`src/rtl/mem_port_arbiter_pkg.sv`:
```
// Shared definitions for the IF/LSU memory port arbiter.
// Combinational helpers only; no latency.
// No flow control here; constants and the response word selector.
package mem_port_arbiter_pkg;

  typedef enum logic [1:0] {
    ARB_IDLE     = 2'd0,
    ARB_BUSY_IF  = 2'd1,
    ARB_BUSY_LSU = 2'd2,
    ARB_FAULT    = 2'd3
  } arb_state_e;

  typedef enum logic [1:0] {
    OWN_NONE = 2'd0,
    OWN_IF   = 2'd1,
    OWN_LSU  = 2'd2
  } arb_owner_e;

  // Base of the RAM window; anything below it is an access fault.
  localparam logic [63:0] RAM_BASE_ADDR = 64'h0000_0000_8000_0000;
  localparam logic [63:0] ARB_BASE_ADDR = RAM_BASE_ADDR;

  // Pick the 32-bit instruction word out of a 64-bit beat.
  function automatic logic [31:0] word_sel(input logic [63:0] beat, input logic hi);
    return hi ? beat[63:32] : beat[31:0];
  endfunction

endpackage

```
`src/rtl/mem_port_arbiter_if.sv`:
```
// Bundles the IF, LSU and RAM-side signals of the arbiter.
// Wires only; no latency.
// req/gnt handshakes on both requesters, req/ready toward the RAM.
interface mem_port_arbiter_if;
  logic        if_req;
  logic [63:0] if_addr;
  logic        if_gnt;
  logic        if_rvalid;
  logic [31:0] if_rdata;
  logic        if_fault;

  logic        lsu_req;
  logic        lsu_we;
  logic [63:0] lsu_addr;
  logic [63:0] lsu_wdata;
  logic [63:0] lsu_wmask;
  logic        lsu_gnt;
  logic        lsu_rvalid;
  logic [63:0] lsu_rdata;
  logic        lsu_fault;

  logic        ram_req;
  logic        ram_we;
  logic [63:0] ram_addr;
  logic [63:0] ram_wdata;
  logic [63:0] ram_wmask;
  logic        ram_ready;
  logic        ram_rvalid;
  logic [63:0] ram_rdata;

  // Arbiter side.
  modport master (
    input  if_req, if_addr,
    output if_gnt, if_rvalid, if_rdata, if_fault,
    input  lsu_req, lsu_we, lsu_addr, lsu_wdata, lsu_wmask,
    output lsu_gnt, lsu_rvalid, lsu_rdata, lsu_fault,
    output ram_req, ram_we, ram_addr, ram_wdata, ram_wmask,
    input  ram_ready, ram_rvalid, ram_rdata
  );

  // Requesters and RAM side.
  modport slave (
    output if_req, if_addr,
    input  if_gnt, if_rvalid, if_rdata, if_fault,
    output lsu_req, lsu_we, lsu_addr, lsu_wdata, lsu_wmask,
    input  lsu_gnt, lsu_rvalid, lsu_rdata, lsu_fault,
    input  ram_req, ram_we, ram_addr, ram_wdata, ram_wmask,
    output ram_ready, ram_rvalid, ram_rdata
  );
endinterface

```
`src/rtl/mem_port_arbiter_prio_pick.sv`:
```
// LSU-priority winner select with IF anti-starvation override.
// Purely combinational; zero latency.
// Next starve count assumes the selected winner is granted this cycle.
module arb_prio_pick #(
  parameter int unsigned STARVE_MAX = 4
) (
  input  logic       if_req_i,
  input  logic       lsu_req_i,
  input  logic [3:0] starve_cnt_i,
  output logic       pick_if_o,
  output logic       pick_lsu_o,
  output logic [3:0] starve_nxt_o
);
  logic starved;

  // LSU wins unless IF has waited through STARVE_MAX LSU grants.
  always_comb begin
    starved    = if_req_i && (starve_cnt_i == 4'(STARVE_MAX));
    pick_lsu_o = lsu_req_i && !starved;
    pick_if_o  = if_req_i && !pick_lsu_o;
    if (pick_if_o)
      starve_nxt_o = 4'd0;
    else if (pick_lsu_o && if_req_i && (starve_cnt_i != 4'(STARVE_MAX)))
      starve_nxt_o = starve_cnt_i + 4'd1;
    else
      starve_nxt_o = starve_cnt_i;
  end
endmodule

```
`src/rtl/mem_port_arbiter.sv`:
```
// Shares one 64-bit RAM port between IF and LSU, one transaction in flight; ARB_PERF_CNT_EN adds perf counters.
// Grant same cycle as ram_ready; response one cycle after ram_rvalid; faults answer one cycle after grant.
// Requests stall (ram_req held, no grant) while ram_ready=0; no new grant until the response returns.
module mem_port_arbiter
  import mem_port_arbiter_pkg::*;
#(
  parameter int unsigned STARVE_MAX = 4,
  parameter logic [63:0] BASE_ADDR  = ARB_BASE_ADDR
) (
  input  logic                clk,
  input  logic                rst,
  mem_port_arbiter_if.master  bus
`ifdef ARB_PERF_CNT_EN
  ,
  output logic [31:0]         perf_if_wait,
  output logic [31:0]         perf_lsu_wait,
  output logic [15:0]         perf_force
`endif
);

  arb_state_e  state_q;
  arb_owner_e  owner_q;
  logic [3:0]  starve_q;
  logic        hi_q;
  logic        we_q;
  logic        if_rvalid_q, if_fault_q, lsu_rvalid_q, lsu_fault_q;
  logic [31:0] if_rdata_q;
  logic [63:0] lsu_rdata_q;

  logic        pick_if, pick_lsu;
  logic [3:0]  starve_nxt;
  logic [63:0] sel_addr;
  logic        arb_en, addr_ok, ram_req_c, take;

  arb_prio_pick #(.STARVE_MAX(STARVE_MAX)) u_pick (
    .if_req_i     (bus.if_req),
    .lsu_req_i    (bus.lsu_req),
    .starve_cnt_i (starve_q),
    .pick_if_o    (pick_if),
    .pick_lsu_o   (pick_lsu),
    .starve_nxt_o (starve_nxt)
  );

  // Idle-cycle arbitration: RAM request for legal addresses, immediate take for faults.
  always_comb begin
    sel_addr  = pick_lsu ? bus.lsu_addr : bus.if_addr;
    arb_en    = !rst && (state_q == ARB_IDLE) && (pick_lsu || pick_if);
    addr_ok   = sel_addr >= BASE_ADDR;
    ram_req_c = arb_en && addr_ok;
    take      = arb_en && (!addr_ok || bus.ram_ready);
  end

  assign bus.ram_req   = ram_req_c;
  assign bus.ram_we    = ram_req_c && pick_lsu && bus.lsu_we;
  assign bus.ram_addr  = ram_req_c ? sel_addr : 64'd0;
  assign bus.ram_wdata = (ram_req_c && pick_lsu) ? bus.lsu_wdata : 64'd0;
  assign bus.ram_wmask = (ram_req_c && pick_lsu) ? bus.lsu_wmask : 64'd0;
  assign bus.if_gnt    = take && pick_if;
  assign bus.lsu_gnt   = take && pick_lsu;

  assign bus.if_rvalid  = if_rvalid_q;
  assign bus.if_rdata   = if_rdata_q;
  assign bus.if_fault   = if_fault_q;
  assign bus.lsu_rvalid = lsu_rvalid_q;
  assign bus.lsu_rdata  = lsu_rdata_q;
  assign bus.lsu_fault  = lsu_fault_q;

  // Transaction FSM: latch owner on grant, route the single response, pulse outputs for one cycle.
  always_ff @(posedge clk) begin
    if (rst) begin
      state_q      <= ARB_IDLE;
      owner_q      <= OWN_NONE;
      starve_q     <= 4'd0;
      hi_q         <= 1'b0;
      we_q         <= 1'b0;
      if_rvalid_q  <= 1'b0;
      if_fault_q   <= 1'b0;
      if_rdata_q   <= 32'd0;
      lsu_rvalid_q <= 1'b0;
      lsu_fault_q  <= 1'b0;
      lsu_rdata_q  <= 64'd0;
    end else begin
      if_rvalid_q  <= 1'b0;
      if_fault_q   <= 1'b0;
      if_rdata_q   <= 32'd0;
      lsu_rvalid_q <= 1'b0;
      lsu_fault_q  <= 1'b0;
      lsu_rdata_q  <= 64'd0;
      case (state_q)
        ARB_IDLE: begin
          if (take) begin
            starve_q <= starve_nxt;
            owner_q  <= pick_lsu ? OWN_LSU : OWN_IF;
            hi_q     <= bus.if_addr[2];
            we_q     <= bus.lsu_we;
            if (!addr_ok) begin
              // Fault response is raised on entry so it is visible during ARB_FAULT.
              state_q      <= ARB_FAULT;
              if_rvalid_q  <= pick_if;
              if_fault_q   <= pick_if;
              lsu_rvalid_q <= pick_lsu;
              lsu_fault_q  <= pick_lsu;
            end else begin
              state_q <= pick_lsu ? ARB_BUSY_LSU : ARB_BUSY_IF;
            end
          end
        end
        ARB_BUSY_IF, ARB_BUSY_LSU: begin
          if (bus.ram_rvalid) begin
            state_q <= ARB_IDLE;
            owner_q <= OWN_NONE;
            if (owner_q == OWN_IF) begin
              if_rvalid_q <= 1'b1;
              if_rdata_q  <= word_sel(bus.ram_rdata, hi_q);
            end else begin
              lsu_rvalid_q <= 1'b1;
              lsu_rdata_q  <= we_q ? 64'd0 : bus.ram_rdata;
            end
          end
        end
        ARB_FAULT: begin
          state_q <= ARB_IDLE;
          owner_q <= OWN_NONE;
        end
        default: state_q <= ARB_IDLE;
      endcase
    end
  end

`ifdef ARB_PERF_CNT_EN
  logic [31:0] perf_if_wait_q, perf_lsu_wait_q;
  logic [15:0] perf_force_q;

  // Saturating wait-cycle and forced-grant counters.
  always_ff @(posedge clk) begin
    if (rst) begin
      perf_if_wait_q  <= 32'd0;
      perf_lsu_wait_q <= 32'd0;
      perf_force_q    <= 16'd0;
    end else begin
      if (bus.if_req && !bus.if_gnt && (perf_if_wait_q != '1))
        perf_if_wait_q <= perf_if_wait_q + 32'd1;
      if (bus.lsu_req && !bus.lsu_gnt && (perf_lsu_wait_q != '1))
        perf_lsu_wait_q <= perf_lsu_wait_q + 32'd1;
      if (bus.if_gnt && bus.lsu_req && (perf_force_q != '1))
        perf_force_q <= perf_force_q + 16'd1;
    end
  end

  assign perf_if_wait  = perf_if_wait_q;
  assign perf_lsu_wait = perf_lsu_wait_q;
  assign perf_force    = perf_force_q;
`endif

  // A requester must hold req until it sees gnt.
  a_if_req_hold: assert property (@(posedge clk) disable iff (rst)
    (bus.if_req && !bus.if_gnt) |=> bus.if_req);
  a_lsu_req_hold: assert property (@(posedge clk) disable iff (rst)
    (bus.lsu_req && !bus.lsu_gnt) |=> bus.lsu_req);

endmodule

```
`src/flat_wrapper.sv`:
```
// flat-port wrapper written by rule: the top's interface ports become plain ports
module mem_port_arbiter_flat import mem_port_arbiter_pkg::*;
#(
  parameter int unsigned STARVE_MAX = 4,
  parameter logic [63:0] BASE_ADDR  = ARB_BASE_ADDR
)
  (clk, rst, bus_if_req, bus_if_addr, bus_if_gnt, bus_if_rvalid, bus_if_rdata, bus_if_fault, bus_lsu_req, bus_lsu_we, bus_lsu_addr, bus_lsu_wdata, bus_lsu_wmask, bus_lsu_gnt, bus_lsu_rvalid, bus_lsu_rdata, bus_lsu_fault, bus_ram_req, bus_ram_we, bus_ram_addr, bus_ram_wdata, bus_ram_wmask, bus_ram_ready, bus_ram_rvalid, bus_ram_rdata);
  mem_port_arbiter_if bus_i ();
  input  logic clk;
  input  logic rst;
  input wire logic [$bits(bus_i.if_req)-1:0] bus_if_req;
  input wire logic [$bits(bus_i.if_addr)-1:0] bus_if_addr;
  output wire logic [$bits(bus_i.if_gnt)-1:0] bus_if_gnt;
  output wire logic [$bits(bus_i.if_rvalid)-1:0] bus_if_rvalid;
  output wire logic [$bits(bus_i.if_rdata)-1:0] bus_if_rdata;
  output wire logic [$bits(bus_i.if_fault)-1:0] bus_if_fault;
  input wire logic [$bits(bus_i.lsu_req)-1:0] bus_lsu_req;
  input wire logic [$bits(bus_i.lsu_we)-1:0] bus_lsu_we;
  input wire logic [$bits(bus_i.lsu_addr)-1:0] bus_lsu_addr;
  input wire logic [$bits(bus_i.lsu_wdata)-1:0] bus_lsu_wdata;
  input wire logic [$bits(bus_i.lsu_wmask)-1:0] bus_lsu_wmask;
  output wire logic [$bits(bus_i.lsu_gnt)-1:0] bus_lsu_gnt;
  output wire logic [$bits(bus_i.lsu_rvalid)-1:0] bus_lsu_rvalid;
  output wire logic [$bits(bus_i.lsu_rdata)-1:0] bus_lsu_rdata;
  output wire logic [$bits(bus_i.lsu_fault)-1:0] bus_lsu_fault;
  output wire logic [$bits(bus_i.ram_req)-1:0] bus_ram_req;
  output wire logic [$bits(bus_i.ram_we)-1:0] bus_ram_we;
  output wire logic [$bits(bus_i.ram_addr)-1:0] bus_ram_addr;
  output wire logic [$bits(bus_i.ram_wdata)-1:0] bus_ram_wdata;
  output wire logic [$bits(bus_i.ram_wmask)-1:0] bus_ram_wmask;
  input wire logic [$bits(bus_i.ram_ready)-1:0] bus_ram_ready;
  input wire logic [$bits(bus_i.ram_rvalid)-1:0] bus_ram_rvalid;
  input wire logic [$bits(bus_i.ram_rdata)-1:0] bus_ram_rdata;
  assign bus_i.if_req = bus_if_req;
  assign bus_i.if_addr = bus_if_addr;
  assign bus_if_gnt = bus_i.if_gnt;
  assign bus_if_rvalid = bus_i.if_rvalid;
  assign bus_if_rdata = bus_i.if_rdata;
  assign bus_if_fault = bus_i.if_fault;
  assign bus_i.lsu_req = bus_lsu_req;
  assign bus_i.lsu_we = bus_lsu_we;
  assign bus_i.lsu_addr = bus_lsu_addr;
  assign bus_i.lsu_wdata = bus_lsu_wdata;
  assign bus_i.lsu_wmask = bus_lsu_wmask;
  assign bus_lsu_gnt = bus_i.lsu_gnt;
  assign bus_lsu_rvalid = bus_i.lsu_rvalid;
  assign bus_lsu_rdata = bus_i.lsu_rdata;
  assign bus_lsu_fault = bus_i.lsu_fault;
  assign bus_ram_req = bus_i.ram_req;
  assign bus_ram_we = bus_i.ram_we;
  assign bus_ram_addr = bus_i.ram_addr;
  assign bus_ram_wdata = bus_i.ram_wdata;
  assign bus_ram_wmask = bus_i.ram_wmask;
  assign bus_i.ram_ready = bus_ram_ready;
  assign bus_i.ram_rvalid = bus_ram_rvalid;
  assign bus_i.ram_rdata = bus_ram_rdata;
  mem_port_arbiter #(.STARVE_MAX(STARVE_MAX), .BASE_ADDR(BASE_ADDR)) u_core (.clk(clk), .rst(rst), .bus(bus_i));
endmodule
```
`config.mk`:
```
export PLATFORM = ihp-sg13g2
export DESIGN_NAME = mem_port_arbiter_flat
export DESIGN_NICKNAME = d
export VERILOG_FILES = /design/src/rtl/mem_port_arbiter_pkg.sv /design/src/rtl/mem_port_arbiter_if.sv /design/src/rtl/mem_port_arbiter_prio_pick.sv /design/src/rtl/mem_port_arbiter.sv /design/src/flat_wrapper.sv
export SDC_FILE = /design/constraint.sdc
export NUM_CORES = 1
export LEC_CHECK = 0
export BUFFER_PORTS_ARGS = -buffer_cell sg13g2_buf_2
export CAP_MARGIN = 5
export CORE_MARGIN = 25
export CORE_UTILIZATION = 37
export DETAILED_ROUTE_END_ITERATION = 10
export PLACE_DENSITY = 0.79
export REMOVE_ABC_BUFFERS = 1
export SYNTH_ARGS = -nofsm -noshare
export SYNTH_HDL_FRONTEND = slang
export SYNTH_SLANG_ARGS = --single-unit
```
`constraint.sdc`:
```
create_clock -name clk -period 1.15 [get_ports clk]
set_input_delay 0.0575 -clock clk [delete_from_list [all_inputs] [get_ports clk]]
set_output_delay 0.0575 -clock clk [all_outputs]
set_load 0.01 [all_outputs]
```
==> results.sh, run 1 <==
export IMPL_drv_fanout=1
export IMPL_htreeDepth=4
export IMPL_dieArea_mm2=0.0510
export IMPL_rsz0062_at_grt="yes"
export IMPL_power_switching_mw=2.13
export IMPL_fmax_mhz=641
export IMPL_start_util=0.375
export IMPL_cts_root_buf="buf_8"
export IMPL_instances_no_fill=1707
export IMPL_comb_power_share=0.212
export IMPL_nWellTaps=0
export IMPL_cts_max_path_buffers=2
export IMPL_start_kind="flop"
export IMPL_drtPass1Iterations=5
export IMPL_grtUsageTotal=0.174
export IMPL_crit_chain="nor2b_2 > nand3_1 > buf_1 > nand2_2 > buf_8 > buf_2 > nand2_1 > a21oi_2 > buf_2"
export IMPL_cts_buffers=17
export IMPL_grt_overflow_total=0
export IMPL_n_fill_cell=1160
export IMPL_ant_nets=0
export IMPL_pin_count=623
export IMPL_end_kind="output port"
export IMPL_synthDistinctLibCells=35
export IMPL_utilization=0.756
export IMPL_clkPwrFrac=0.298
export IMPL_grt_max_degree=17
export IMPL_p_leak_nw=758
export IMPL_layout_nets=2031
export IMPL_crit_top_cell="buf_2"
export IMPL_seqPwrFrac=0.490
export IMPL_status="finished with violations"
export IMPL_wirelength_um=70400
export IMPL_r2r_start="u_core.starve_q[2]"
export IMPL_synthTopCellsByArea="dfrbpq_1 (47%), and2_1 (15%), nand2_1 (8.6%), a21oi_1 (8.3%), buf_8 (4.1%)"
export IMPL_synth_area_mm2=0.0114
export IMPL_port_buffers=622
export IMPL_ys_seq_area_frac=0.471
export IMPL_layout_common_cells="buf_2 (600), and2_1 (180), nand2_1 (132)"
export IMPL_drcViolationCount=0
export IMPL_switching_share=0.198
export IMPL_peakVddDrop_uv=8680
export IMPL_p_int_mw=8.59
export IMPL_post_route_min_period_ns=1.56
export IMPL_die_height_um=226
export IMPL_drv_slew=0
export IMPL_syn2layout_area_growth_pct=101
export IMPL_num_vias=9740
export IMPL_hold_viol=0
export IMPL_layout_drive_gt1_share=0.471
export IMPL_setup_viol=212
export IMPL_period_share=1.36
export IMPL_yosysWarnings=1
export IMPL_coreArea_mm2=0.0305
export IMPL_critPathSlowestCell="dfrbpq_1"
export IMPL_critical_path_arrival_ns=1.50
export IMPL_tritoncts="done"
export IMPL_fin_hold_ws_ns=0.0166
export IMPL_yosysTopAreaCell="dfrbpq_1"
export IMPL_criticalPathCategory="flop to output port"
export IMPL_core_rowCount=46
export IMPL_synth_cells=758
export IMPL_place_congestion=0.817
export IMPL_hold_path_class="primary input to flop"
export IMPL_violations="fanout limit, setup timing"
export IMPL_dp_cells=1600
export IMPL_antenna_found_initial=4
export IMPL_maxCapViolCount=0
export IMPL_syn_area_per_cell_um2=15.1
export IMPL_max_slew_worst_pin_slew_ns=0.214
export IMPL_fin_skew_ns=0.00594
export IMPL_grt_pass1_wl_um=91900
export IMPL_cpPeakStageDelay_ns=0.18
export IMPL_cellPowerDensity_mw_per_mm2=465
export IMPL_crit_required_ns=1.09
export IMPL_cp_max_fo=8
export IMPL_hp_start="bus_ram_rvalid"
export IMPL_cts_sinks=110
export IMPL_ys_ff_latch=110
export IMPL_dp_slack_ns=-0.312
export IMPL_drtIter0Drc=994
export IMPL_clk_pin_slew_ns=0.03
export IMPL_grt_pass1_vias=9335
export IMPL_dp_hpwl_um=54800
export IMPL_startpoint="u_core.starve_q[2]"
export IMPL_viasPerCell=5.71
export IMPL_clock_latency_ns=0.30
export IMPL_wl_per_cell_um=41.2
export IMPL_fp_dieW_um=226
export IMPL_synth_top_cell_area_share=0.471
export IMPL_slew_headroom=0.915
export IMPL_worst_slack_ns=-0.411
export IMPL_final_common_cell="buf_2"
kinds of logic after synthesis:
logic type / after synthesis / share of synthesized area
and+or+nand+nor: 456 / 0.348
muxes: 2 / 0.00317
xor gates and xnor gates: 1 / 0.00127
AOI/OAI and AO/OA: 121 / 0.0996
other: 1 / 0.000635
buffers and inverters: 67 / 0.0755
DFF: 110 / 0.471
per-layer routing:
| metal | GRT usage | up-vias | wire length, µm | share of wire |
|---|---|---|---|---|
| Metal5 | 0.00387 | - | 579 | 0.0082 |
| Metal1 | - | 4317 | - | - |
| Metal3 | 0.254 | 711 | 28800 | 0.41 |
| Metal2 | 0.419 | 4670 | 33700 | 0.48 |
| Metal4 | 0.0386 | 42 | 7260 | 0.10 |
power groups by stage:
stage | clock [mW] | combinational, mW | sequential [mW]
finish | 3.19 | 2.27 | 5.25
global route | 3.35 | 2.38 | 5.25
CTS | 3.18 | 2.08 | 5.25
detailed placement | 0 | 1.59 | 5.30
global placement | 0 | 1.56 | 5.30
floorplan | 0 | 0.512 | 5.31
sequential cells by signal (all words and copies together) (netlist names):
name / flops
u_core.bus.if_rdata: 32
u_core.bus.lsu_rvalid: 1
u_core.owner_q: 2
u_core.we_q: 1
u_core.bus.lsu_fault: 1
u_core.bus.lsu_rdata: 64
u_core.hi_q: 1
u_core.starve_q: 4
u_core.bus.if_rvalid: 1
u_core.state_q: 2
u_core.bus.if_fault: 1
critical path, delay by kind of cell (launching register included):
| family | cells | cell delay, ns |
|---|---|---|
| flip-flops | 1 | 0.18 |
| buffers and inverters | 4 | 0.47 |
| AND/OR/NAND/NOR | 4 | 0.46 |
| AO/OA/AOI/OAI | 1 | 0.10 |
per-stage QoR:
stage / TNS [ns] / cell area, µm² / power (mW)
5_1_grt: -88.33 / 23000 / 11.0
3_5_place_dp: -50.28 / 18800 / 6.89
6_report: -68.23 / 23000 / 10.7
2_1_floorplan: -242.53 / 11400 / 5.83
3_3_place_gp: -42.92 / 18800 / 6.85
4_1_cts: -68.27 / 22500 / 10.5
worst paths after layout:
kind,cells after the start,slack (ns),endpoint
setup / recovery,9,-0.41,bus_ram_addr[19]
hold / removal,3,0.02,u_core.bus.if_rvalid
setup reg to reg,9,-0.15,u_core.owner_q[1]
hold reg to reg,1,0.33,u_core.owner_q[0]
layout make-up:
type / count / area, µm² / area share
Clock buffer: 17 / 749 / 0.0326
Sequential cell: 110 / 5390 / 0.234
Inverter: 5 / 29.0 / 0.00126
Antenna cell: 3 / 16.3 / 0.000709
Tie cell: 110 / 798 / 0.0347
Multi-Input combinational cell: 580 / 5420 / 0.236
Timing Repair Buffer: 880 / 10600 / 0.460
Clock inverter: 2 / 10.9 / 0.000473
Yosys cell counts, drive strengths merged:
cell type,n
nor2b,37
and3,1
nand3,8
o21ai,6
buf,62
xor2,1
or2,3
a22oi,1
nand2,135
nand3b,1
or4,5
nor4,15
nor3,6
dfrbpq,110
nand2b,4
mux2,2
and2,194
a21oi,106
tiehi,1
inv,5
a21o,5
a221oi,3
nor2,42
or3,2
nand4,3
timing repair:
item / 4_1_cts / 5_1_grt
endpoints found under the setup margin: 270 / 280
hold endpoints to repair: 99 / 0
hold buffers: 67 / 0
setup buffers: 19 / 8
pin swaps: 104 / 43
resized for setup: 139 / 81
Note: power is estimated with default switching activity, not from simulation.
==> run 2: changes to the inputs <==
--- a/config.mk
+++ b/config.mk
@@ -11,6 +11,7 @@
 export CORE_UTILIZATION = 37
 export DETAILED_ROUTE_END_ITERATION = 10
 export PLACE_DENSITY = 0.79
+export RECOVER_POWER = 25
 export REMOVE_ABC_BUFFERS = 1
 export SYNTH_ARGS = -nofsm -noshare
 export SYNTH_HDL_FRONTEND = slang
==> run 2 against run 1 <==
The run still ends with fanout limit, setup timing unresolved. Die area is the same. Hold slack got worse by 0.0041 ns. Count of clock-buffer cells in the layout stayed put. Sequential power about the same. Worst setup slack improved by 0.0031 ns. Critical path depth unchanged. Largest power group unchanged. Highest routed layer unchanged.
==> results.sh, run 2 (synthesis results as in run 1) <==
export IMPL_dieArea_mm2=0.0510
export IMPL_grt_pass1_vias=9335
export IMPL_dp_hpwl_um=54800
export IMPL_maxCapViolCount=0
export IMPL_fin_skew_ns=0.00564
export IMPL_finalPower_mw=10.7
export IMPL_fmax_mhz=642
export IMPL_place_area_mm2=0.0188
export IMPL_cts_sinks=110
export IMPL_hp_start="bus_ram_rvalid"
export IMPL_place_congestion=0.817
export IMPL_wl_metal4_um=7800
export IMPL_min_to="u_core.bus.if_rvalid"
export IMPL_r2r_slack_ns=-0.15
export IMPL_grtUsageTotal=0.174
export IMPL_cts_root_buf="buf_8"
export IMPL_slew_headroom=0.915
export IMPL_viasPerCell=5.75
export IMPL_layout_nets=2031
export IMPL_grt_max_degree=17
export IMPL_n_fill_cell=1186
export IMPL_reg2reg_to="u_core.owner_q[1]"
export IMPL_criticalPathCategory="flop to output port"
export IMPL_post_route_min_period_ns=1.56
export IMPL_status="finished with violations"
export IMPL_cp_max_fo=8
export IMPL_drcViolationCount=0
export IMPL_cts_max_path_buffers=2
export IMPL_r2r_start="u_core.starve_q[2]"
export IMPL_period_share=1.35
export IMPL_nWellTaps=0
export IMPL_rsz0062_at_grt="yes"
export IMPL_layout_drive_gt1_share=0.446
export IMPL_fin_tns_setup_ns=-68.62
export IMPL_layout_common_cells="buf_2 (558), and2_1 (180), buf_1 (143)"
export IMPL_metal2_length_um=33100
export IMPL_cellPowerDensity_mw_per_mm2=467
export IMPL_critical_path_arrival_ns=1.50
export IMPL_tritoncts="done"
export IMPL_drv_slew=0
export IMPL_pin_count=623
export IMPL_drtPass1Iterations=5
export IMPL_p_leak_nw=757
export IMPL_r2r_cells=9
export IMPL_violations="fanout limit, setup timing"
export IMPL_grt_pass1_wl_um=91900
export IMPL_drv_fanout=1
export IMPL_crit_required_ns=1.09
export IMPL_syn2layout_area_growth_pct=101
export IMPL_coreArea_mm2=0.0305
export IMPL_cts_buffers=17
export IMPL_dp_slack_ns=-0.312
export IMPL_peakVddDrop_uv=8740
export IMPL_port_buffers=622
export IMPL_hold_path_class="primary input to flop"
export IMPL_fp_dieW_um=226
export IMPL_max_slew_worst_pin_slew_ns=0.212
export IMPL_wirelength_um=70200
export IMPL_hold_depth=3
export IMPL_largest_register_ff_count=64
export IMPL_htreeDepth=4
export IMPL_antenna_found_initial=4
export IMPL_clk_pin_slew_ns=0.03
export IMPL_drtIter0Drc=1032
export IMPL_wl_per_cell_um=41.1
export IMPL_worst_slack_ns=-0.408
export IMPL_metal3_length_um=28500
export IMPL_end_kind="output port"
export IMPL_clock_latency_ns=0.30
export IMPL_num_vias=9811
export IMPL_start_util=0.375
export IMPL_start_kind="flop"
export IMPL_utilization=0.753
export IMPL_ant_nets=0
export IMPL_design_area_mm2=0.0229
export IMPL_grt_overflow_total=0
export IMPL_core_rowCount=46
export IMPL_final_common_cell="buf_2"
export IMPL_setup_viol=211
export IMPL_die_height_um=226
export IMPL_hold_viol=0
-- run 2: cell types whose count changed in the layout (fill, tap and decap cells not counted) --
cell   change
buf_1     +42
buf_2     -42
-- run 2: per-stage QoR --
stage,std cells,hold slack (ns)
finish,1707,0.0125
global route,1707,0.0227
CTS,1705,0.00771
detailed placement,1600,0.215
global placement,1600,0.215
floorplan,805,0.110
-- run 2: what timing repair did --
item,CTS,global route
endpoints found under the setup margin,270,280
resized for setup,139,81
setup buffers,19,8
hold endpoints to repair,99,0
hold buffers,67,0
pin swaps,104,43
gates cloned,0,0
-- run 2: final cells by class --
type | instances | area [µm²] | area share
Sequential cell | 110 | 5390 | 0.235
Multi-Input combinational cell | 580 | 5420 | 0.236
Inverter | 5 | 29.0 | 0.00127
Antenna cell | 3 | 16.3 | 0.000712
Tie cell | 110 | 798 | 0.0348
Clock inverter | 2 | 10.9 | 0.000475
Clock buffer | 17 | 749 | 0.0327
Timing Repair Buffer | 880 | 10500 | 0.459
-- run 2: critical path, cell delays in order (launching register included) --
cell and delay, ns:
dfrbpq_1 0.18, nor2b_2 0.12, and3_1 0.15, nor3_2 0.06, a22oi_1 0.16, nand2b_2 0.12
buf_8 0.14, buf_16 0.09, a21oi_2 0.07, buf_2 0.12
-- run 2: report_power, final --
group	switching, mW	internal [mW]
Sequential	0.0154	5.23
Combinational	1.01	1.26
Clock	1.11	2.09
Total	2.13	8.58
-- run 2: per-layer routing --
metal | share of wire | GRT usage | up-vias
Metal5 | 0.011 | 0.00387 | -
Metal3 | 0.41 | 0.254 | 754
Metal1 | - | - | 4314
Metal4 | 0.11 | 0.0386 | 54
Metal2 | 0.47 | 0.419 | 4689
-- run 2: worst max-delay path by stage --
stage,start,endpoint,slack [ns],cells past startpoint
after floorplan,u_core.state_q[0],u_core.bus.lsu_rdata[0],-1.26,4
after global placement,bus_lsu_addr[51],bus_ram_wdata[43],-0.26,10
after detailed placement,bus_lsu_addr[51],bus_ram_wdata[11],-0.31,10
after CTS,u_core.starve_q[2],bus_ram_addr[40],-0.37,9
after global routing,u_core.starve_q[2],bus_ram_addr[55],-0.49,9
final,u_core.starve_q[2],bus_ram_addr[13],-0.41,9
==> run 3: changes to the inputs <==
--- a/config.mk
+++ b/config.mk
@@ -10,6 +10,7 @@
 export CORE_MARGIN = 25
 export CORE_UTILIZATION = 37
 export DETAILED_ROUTE_END_ITERATION = 10
+export GPL_TIMING_DRIVEN = 0
 export PLACE_DENSITY = 0.79
 export RECOVER_POWER = 25
 export REMOVE_ABC_BUFFERS = 1
==> run 3 against run 2 <==
The run still ends with fanout limit, setup timing unresolved. First-iteration DRC count fell by 12%. Critical path depth up 2. Sequential power barely moved. Die area stayed put. Design area grew 3.1%. Critical path type unchanged.
==> results.sh, run 3 (synthesis results as in run 1) <==
export IMPL_ant_nets=0
export IMPL_hold_path_class="primary input to flop"
export IMPL_metal2_length_um=33000
export IMPL_num_vias=9930
export IMPL_grt_max_degree=17
export IMPL_drtPass1Iterations=5
export IMPL_nWellTaps=0
export IMPL_status="finished with violations"
export IMPL_critical_path_arrival_ns=1.66
export IMPL_peakVddDrop_uv=19800
export IMPL_setup_viol=304
export IMPL_max_slew_worst_pin_slew_ns=0.269
export IMPL_place_congestion=0.815
export IMPL_antenna_found_initial=0
export IMPL_antennaDiodeCount=0
export IMPL_drcViolationCount=0
export IMPL_largest_register_ff_count=64
export IMPL_switching_share=0.202
export IMPL_cp_num_buf_inv=6
export IMPL_dp_slack_ns=-0.805
export IMPL_viasPerCell=5.92
export IMPL_wl_metal4_um=10400
export IMPL_p_int_mw=8.72
export IMPL_layout_nets=2003
export IMPL_grtUsageTotal=0.172
export IMPL_fin_hold_ws_ns=0.0186
export IMPL_crit_family="buffers and inverters"
export IMPL_tritoncts="done"
export IMPL_syn2layout_area_growth_pct=107
export IMPL_instances_no_fill=1676
export IMPL_htreeDepth=4
export IMPL_coreArea_mm2=0.0305
export IMPL_grt_pass1_wl_um=90900
export IMPL_start_kind="flop"
export IMPL_end_kind="output port"
export IMPL_n_fill_cell=1108
export IMPL_die_height_um=226
export IMPL_cellPowerDensity_mw_per_mm2=462
export IMPL_fp_dieW_um=226
export IMPL_rsz0062_at_grt="yes"
export IMPL_seqPwrFrac=0.481
export IMPL_worst_slack_ns=-0.568
export IMPL_power_switching_mw=2.20
export IMPL_p_leak_nw=743
export IMPL_final_common_cell="buf_2"
export IMPL_layout_drive_gt1_share=0.508
export IMPL_cts_root_buf="buf_8"
export IMPL_period_share=1.49
export IMPL_drv_slew=0
export IMPL_crit_top_cell="buf_2"
export IMPL_violations="fanout limit, setup timing"
export IMPL_start_util=0.375
export IMPL_wl_per_cell_um=43.9
export IMPL_metal3_length_um=29300
export IMPL_crit_chain="or2_1 > buf_2 > nor2_2 > buf_2 > o21ai_1 > nand2b_2 > buf_8 > buf_16 > buf_1 > a21oi_2 > buf_2"
export IMPL_dieArea_mm2=0.0510
export IMPL_fin_skew_ns=0.00427
export IMPL_drv_fanout=1
export IMPL_port_buffers=622
export IMPL_cts_sinks=110
export IMPL_layout_common_cells="buf_2 (547), and2_1 (167), nand2_1 (132)"
export IMPL_cp_max_fo=7
export IMPL_critPathSlowestCell="nand2b_2"
export IMPL_criticalPathCategory="flop to output port"
export IMPL_wirelength_um=73600
export IMPL_maxCapViolCount=0
export IMPL_crit_required_ns=1.09
export IMPL_dp_cells=1516
export IMPL_clk_pin_slew_ns=0.03
export IMPL_hold_viol=0
export IMPL_cts_buffers=17
export IMPL_slew_headroom=0.893
export IMPL_drtIter0Drc=912
export IMPL_fmax_mhz=582
export IMPL_dp_hpwl_um=52800
export IMPL_cpPeakStageDelay_ns=0.20
export IMPL_pin_count=623
export IMPL_post_route_min_period_ns=1.72
export IMPL_core_rowCount=46
export IMPL_clkPwrFrac=0.290
export IMPL_grt_pass1_vias=9282
export IMPL_cts_max_path_buffers=2
export IMPL_grt_overflow_total=0
export IMPL_comb_power_share=0.229
export IMPL_clock_latency_ns=0.30
run 3: cell types whose count changed in the layout (fill, tap and decap cells not counted), sizes merged:
cell	previous run	this run
buf	830	802
antennanp	3	0
run 3: layout make-up:
| class | instances | area [µm²] | area share |
|---|---|---|---|
| Clock inverter | 2 | 10.9 | 0.000460 |
| Inverter | 5 | 41.7 | 0.00176 |
| Tie cell | 110 | 798 | 0.0338 |
| Timing Repair Buffer | 852 | 11000 | 0.466 |
| Multi-Input combinational cell | 580 | 5630 | 0.238 |
| Sequential cell | 110 | 5400 | 0.228 |
| Clock buffer | 17 | 749 | 0.0317 |
run 3: metrics by stage:
| stage | total power, mW | cell area, µm² | util | TNS, ns |
|---|---|---|---|---|
| 2_1_floorplan | 5.83 | 11400 | - | -242.53 |
| 3_3_place_gp | 6.68 | 17000 | 0.559 | -504.07 |
| 3_5_place_dp | 6.72 | 17700 | 0.580 | -138.61 |
| 4_1_cts | 10.5 | 22300 | 0.732 | -91.02 |
| 5_1_grt | 11.2 | 23700 | 0.776 | -130.99 |
| 6_report | 10.9 | 23700 | 0.776 | -108.82 |
run 3: repair_timing:
item,in CTS,in global routing
hold endpoints to repair,99,0
pin swaps,72,73
setup buffers,56,46
gates resized for setup,309,160
endpoints found under the setup margin,305,306
hold buffers,67,0
run 3: tightest hold or removal path: stages:
cell and delay [ns]:
buf_2 0.09, nand2b_1 0.08, a21oi_1 0.05
run 3: routing by layer:
metal,global-route usage,up-vias,share of wire
Metal5,0.00299,-,0.012
Metal4,0.0545,68,0.14
Metal3,0.250,922,0.40
Metal2,0.403,4684,0.45
Metal1,-,4256,-
run 3: final timing paths:
kind,start,to,slack [ns],cells past startpoint
worst max-delay path,u_core.state_q[1],bus_ram_addr[12],-0.57,11
worst min-delay path,bus_ram_rvalid,u_core.state_q[1],0.02,3
worst max register to register,u_core.state_q[1],u_core.state_q[0],-0.40,16
worst min register to register,u_core.owner_q[0],u_core.owner_q[0],0.33,1
run 3: power groups by stage:
stage,logic [mW],registers (mW),clock network [mW]
3_5_place_dp,1.43,5.29,0
4_1_cts,2.10,5.24,3.18
3_3_place_gp,1.36,5.32,0
2_1_floorplan,0.512,5.31,0
5_1_grt,2.59,5.25,3.31
6_report,2.50,5.25,3.17
